## src/rtl/seq_div16x8.sv

```systemverilog
// seq_div16x8: iterative restoring divider, one quotient bit per clock.
// Signed mode divides magnitudes and applies the signs when the result is written.
module seq_div16x8 #(
  parameter bit SIGNED  = 1'b0,
  parameter int WIDTH_N = 16,
  parameter int WIDTH_D = 8
) (
  input  logic               clock,
  input  logic               reset,
  input  logic               in_valid,
  output logic               in_ready,
  input  logic [WIDTH_N-1:0] num,
  input  logic [WIDTH_D-1:0] den,
  output logic               out_valid,
  input  logic               out_ready,
  output logic [WIDTH_N-1:0] quot,
  output logic [WIDTH_D-1:0] rem,
  output logic               dbz
);
  localparam int CW = $clog2(WIDTH_N) + 1;

  typedef enum logic [1:0] {
    S_IDLE,
    S_BUSY,
    S_DONE
  } state_t;

  state_t r_state;
  state_t w_next;

  logic [CW-1:0]      r_cnt;
  logic [WIDTH_N-1:0] r_n;
  logic [WIDTH_D-1:0] r_d;
  logic [WIDTH_D-1:0] r_p;
  logic               r_sq;
  logic               r_sr;
  logic [WIDTH_N-1:0] r_quot;
  logic [WIDTH_D-1:0] r_rem;
  logic               r_dbz;

  logic               w_nneg;
  logic               w_dneg;
  logic [WIDTH_N-1:0] w_nmag;
  logic [WIDTH_D-1:0] w_dmag;
  logic [WIDTH_D:0]   w_ptry;
  logic               w_ge;
  logic [WIDTH_D-1:0] w_pnext;
  logic               w_fin;

  assign w_nneg = SIGNED & num[WIDTH_N-1];
  assign w_dneg = SIGNED & den[WIDTH_D-1];
  assign w_nmag = w_nneg ? -num : num;
  assign w_dmag = w_dneg ? -den : den;

  // Remainder after a subtract is below the divisor, so WIDTH_D bits suffice.
  assign w_ptry  = {r_p, r_n[WIDTH_N-1]};
  assign w_ge    = w_ptry >= {1'b0, r_d};
  assign w_pnext = w_ge ? (w_ptry[WIDTH_D-1:0] - r_d)
                        : w_ptry[WIDTH_D-1:0];
  // Counter underflow past zero marks the finalise cycle.
  assign w_fin   = r_cnt[CW-1];

  always_comb begin
    w_next = r_state;
    case (r_state)
      S_IDLE:  if (in_valid)  w_next = S_BUSY;
      S_BUSY:  if (w_fin)     w_next = S_DONE;
      S_DONE:  if (out_ready) w_next = S_IDLE;
      default: w_next = S_IDLE;
    endcase
  end

  always_ff @(posedge clock) begin
    if (reset) r_state <= S_IDLE;
    else       r_state <= w_next;
  end

  always_ff @(posedge clock) begin
    if (reset) begin
      r_cnt  <= '0;
      r_n    <= '0;
      r_d    <= '0;
      r_p    <= '0;
      r_sq   <= 1'b0;
      r_sr   <= 1'b0;
      r_quot <= '0;
      r_rem  <= '0;
      r_dbz  <= 1'b0;
    end else begin
      case (r_state)
        S_IDLE: begin
          if (in_valid) begin
            r_n   <= w_nmag;
            r_d   <= w_dmag;
            r_p   <= '0;
            r_sq  <= w_nneg ^ w_dneg;
            r_sr  <= w_nneg;
            r_cnt <= CW'(WIDTH_N - 1);
          end
        end
        S_BUSY: begin
          if (!w_fin) begin
            r_p   <= w_pnext;
            r_n   <= {r_n[WIDTH_N-2:0], w_ge};
            r_cnt <= r_cnt - CW'(1);
          end else if (r_d == '0) begin
            r_quot <= '1;
            r_rem  <= '0;
            r_dbz  <= 1'b1;
          end else begin
            r_quot <= r_sq ? -r_n : r_n;
            r_rem  <= r_sr ? -r_p : r_p;
            r_dbz  <= 1'b0;
          end
        end
        default: ;
      endcase
    end
  end

  assign in_ready  = (r_state == S_IDLE);
  assign out_valid = (r_state == S_DONE);
  assign quot      = r_quot;
  assign rem       = r_rem;
  assign dbz       = r_dbz;
endmodule
```

## config.mk

```make
export PLATFORM = asap7
export DESIGN_NAME = seq_div16x8
export DESIGN_NICKNAME = d
export VERILOG_FILES = /design/src/rtl/seq_div16x8.sv
export SDC_FILE = /design/constraint.sdc
export NUM_CORES = 1
export LEC_CHECK = 0
export BUFFER_PORTS_ARGS = -buffer_cell BUFx2_ASAP7_75t_R
export CAP_MARGIN = 20
export CELL_PAD_IN_SITES_DETAIL_PLACEMENT = 1
export CELL_PAD_IN_SITES_GLOBAL_PLACEMENT = 1
export CORE_UTILIZATION = 45
export CORNER = BC
export CTS_BUF_LIST = BUFx8_ASAP7_75t_R
export DETAILED_ROUTE_END_ITERATION = 10
export MAX_ROUTING_LAYER = M5
export PLACE_DENSITY_LB_ADDON = 0.1
export SYNTH_ARGS = -nofsm -noshare
export SYNTH_HDL_FRONTEND = slang
export SYNTH_SLANG_ARGS = --single-unit
```

## constraint.sdc

```tcl
# times in ps, capacitances in fF
create_clock -name clock -period 260 [get_ports clock]
set_input_delay 65 -clock clock [delete_from_list [all_inputs] [get_ports clock]]
set_output_delay 65 -clock clock [all_outputs]
set_load 1 [all_outputs]
```

==> metrics.cfg <==
[critical_path]
critPathSlowestCell=DFFHQNx1
r2r_slack_ps=34
critPathArrivalTime_ps=258
cp_common_cell=MAJx2
critPathMaxStageDelay_ps=45
crit_chain=INVx1 > AND2x2 > FAx1 > MAJx2 > MAJx2 > MAJx2 > MAJx2 > XNOR2x2 > AO21x1
crit_path_end_kind=register
startpoint_type=register
cp_top_family=adder cells
crit_type=reg -> reg
required_ps=292
cp_num_buf_inv=1
worstPathMaxFanout=5

[yosys]
synth-seq-cells=64
ys_async_sr_fraction_pct=0
synth_area_leader_cell=DFFHQNx1
syn_inst=343
synth_cell_types=30
post_synth_main_area_contributors=DFFHQNx1 (40%), OA211x2 (8.1%), AOI211x1 (6.4%), AO221x1 (5.7%), INVx1 (5.5%)
syn-num-nets=372
synth_area_um2=46.16
ys.flop_type=DFFHQNx1
yosysWarnings=1
avgSynthCellArea_um2=0.1346
yosys.area.top_type_share_pct=40.43
yosysSeqAreaShare_pct=40.43

[route]
route.detailed.drc=0
firstDrtPassIters=2
wl_per_cell_um=2.042
routed-wl-m3_um=457
ant_nets=0
wl_m4_um=58
wl_um=968
wirelength_m2_um=414
via_per_inst=7.186
via_count=3406
initialDrtViolationCount=91

[run]
max-cap-violations=0

[layout]
stdcell_area_um2=53.58
final_cell_mix=DFFHQNx1 (64), INVx1 (58), BUFx2 (54), OA211x2 (32), NAND2x1 (24)
fill_cells=700
final_layout_size_suffix_gt1_share_pct=38.00
num_antenna_cells=0
synthToLayoutAreaGrowth_pct=16.08
multi_input_area_um2=22.95
final_common_cell=DFFHQNx1
fin_nets=426
seq_area_um2=18.66

[cts]
root_buffer=BUFx8
numClockSinks=64
ctsHoldBuffers=0
path_clk_slew_ps=11
cts_tree=done
postCtsSetupRepairBufs=0
cts_resized=0
cts_made_buffers=9
clkLatencyLatePin_ps=39
clock_path_buffers=2
htreeDepth=3

[timing]
rsz0062_at_grt=no
finalSetupViolations=0
skew_ps=1.892
relSlewSlack_pct=79.49
hold_viol=0
drv_slew=0
fin_crit_sh_pct=86.93
hold_ws_ps=41.96
worstMarginPinSlew_ps=65.63
fin_crit_ps=226.0
setup_tns_ps=0
fmax_mhz=4424

[place]
place_area_um2=51.44
gp_congestion=0.5984
dpl.hpwl_um=675.1
portBuffers=54

[global_route]
use_m3_pct=16.32
grt_use_m4_pct=1.854
grt_pass1_wl_mm=1.591
busiest_layer=M2
overflow=0
m2_usage_pct=19.61
grt_max_degree=32
grt_pass1_vias=3311
grt.total_usage_pct=10.90

[floorplan]
dieHeight_um=12.13
die_w_um=12.13
ios=55
num_rows=37
die_area_um2=147.1
initial_core_util_pct=45.76
core_um2=100.9

[power]
powerDensity_mw_per_mm2=19170
p_leak_nw=31.79
irDropWorstVdd_mv=4.993

[min_path]
hold_class=reg -> reg

[outcome]
status=complete, no violations

## stage by stage
step,util (%),instances,setup WS (ps),power (W)
after global routing,53.11,474,27.76,0.001057
after floorplan,-,343,36.58,0.0006717
after global placement,50.99,460,32.76,0.0006992
after CTS,53.11,474,33.35,0.001032
after detailed placement,50.99,460,29.11,0.0007014
final,53.11,474,33.98,0.001027
## cells by family after synthesis
logic type,count (synthesis),share of synthesized area [%]
flip-flops,64,40.43
adder cells (fa/ha/maj),5,1.579
XOR/XNOR,10,3.538
AO/OA/AOI/OAI,109,30.45
AND/OR/NAND/NOR,73,14.15
buffers and inverters,82,9.855
## power by group
part | switching, W | internal [W]
registers | 0.0000298 | 0.000415
clock network | 0.000140 | 0.000196
logic | 0.000123 | 0.000124
total | 0.000293 | 0.000734
## sequential cells by signal, summed over array words and instances (netlist names)
signal / count
r_n: 16
dbz: 1
r_state: 2
rem: 8
r_d: 8
quot: 16
r_p: 8
r_cnt: 5
## worst paths after layout
kind | from | to | cells after the start
setup / recovery | r_d[0] | r_p[6] | 9
hold reg to reg | dbz | dbz | 1
hold / removal | dbz | dbz | 1
setup reg to reg | r_d[0] | r_p[6] | 9
## worst reg2reg max path, delay by kind of cell, from the launching register on
family / cells / stage delay, ps
xor gates and xnor gates: 1 / 20
buffers and inverters: 1 / 16
adders and majority gates: 5 / 106
AOI/OAI and AO/OA: 1 / 13
DFF: 1 / 45
and+or+nand+nor: 1 / 19
## cell usage after synthesis, drive strengths merged, types with 2 or more instances
cell     n
DFFHQN  64
INV     60
OA211   32
NAND2   24
BUF     22
AND2    21
AO221   18
AOI211  17
AO21     9
AO32     9
OR3      9
NOR2     8
AO22     7
OAI21    6
XNOR2    6
OA21     5
AND3     4
AOI21    4
MAJ      4
XOR2     4
AND4     2
OR4      2
OR5      2
## per-layer routing
metal	vias up	part of all wire, %
M7	-	0
M5	0	3.8
M3	161	47
M1	1306	-
M6	0	0
M4	43	6.0
M2	1896	43
## layout make-up
type                            instances  share of cell area, %
Clock buffer                           11                  3.592
Clock inverter                          3                 0.4082
Inverter                               60                  4.952
Multi-Input combinational cell        197                  42.83
Sequential cell                        64                  34.83
Tap cell                               74                  4.027
Timing Repair Buffer                   65                  9.361
Note: power is estimated with default switching activity, not from simulation.
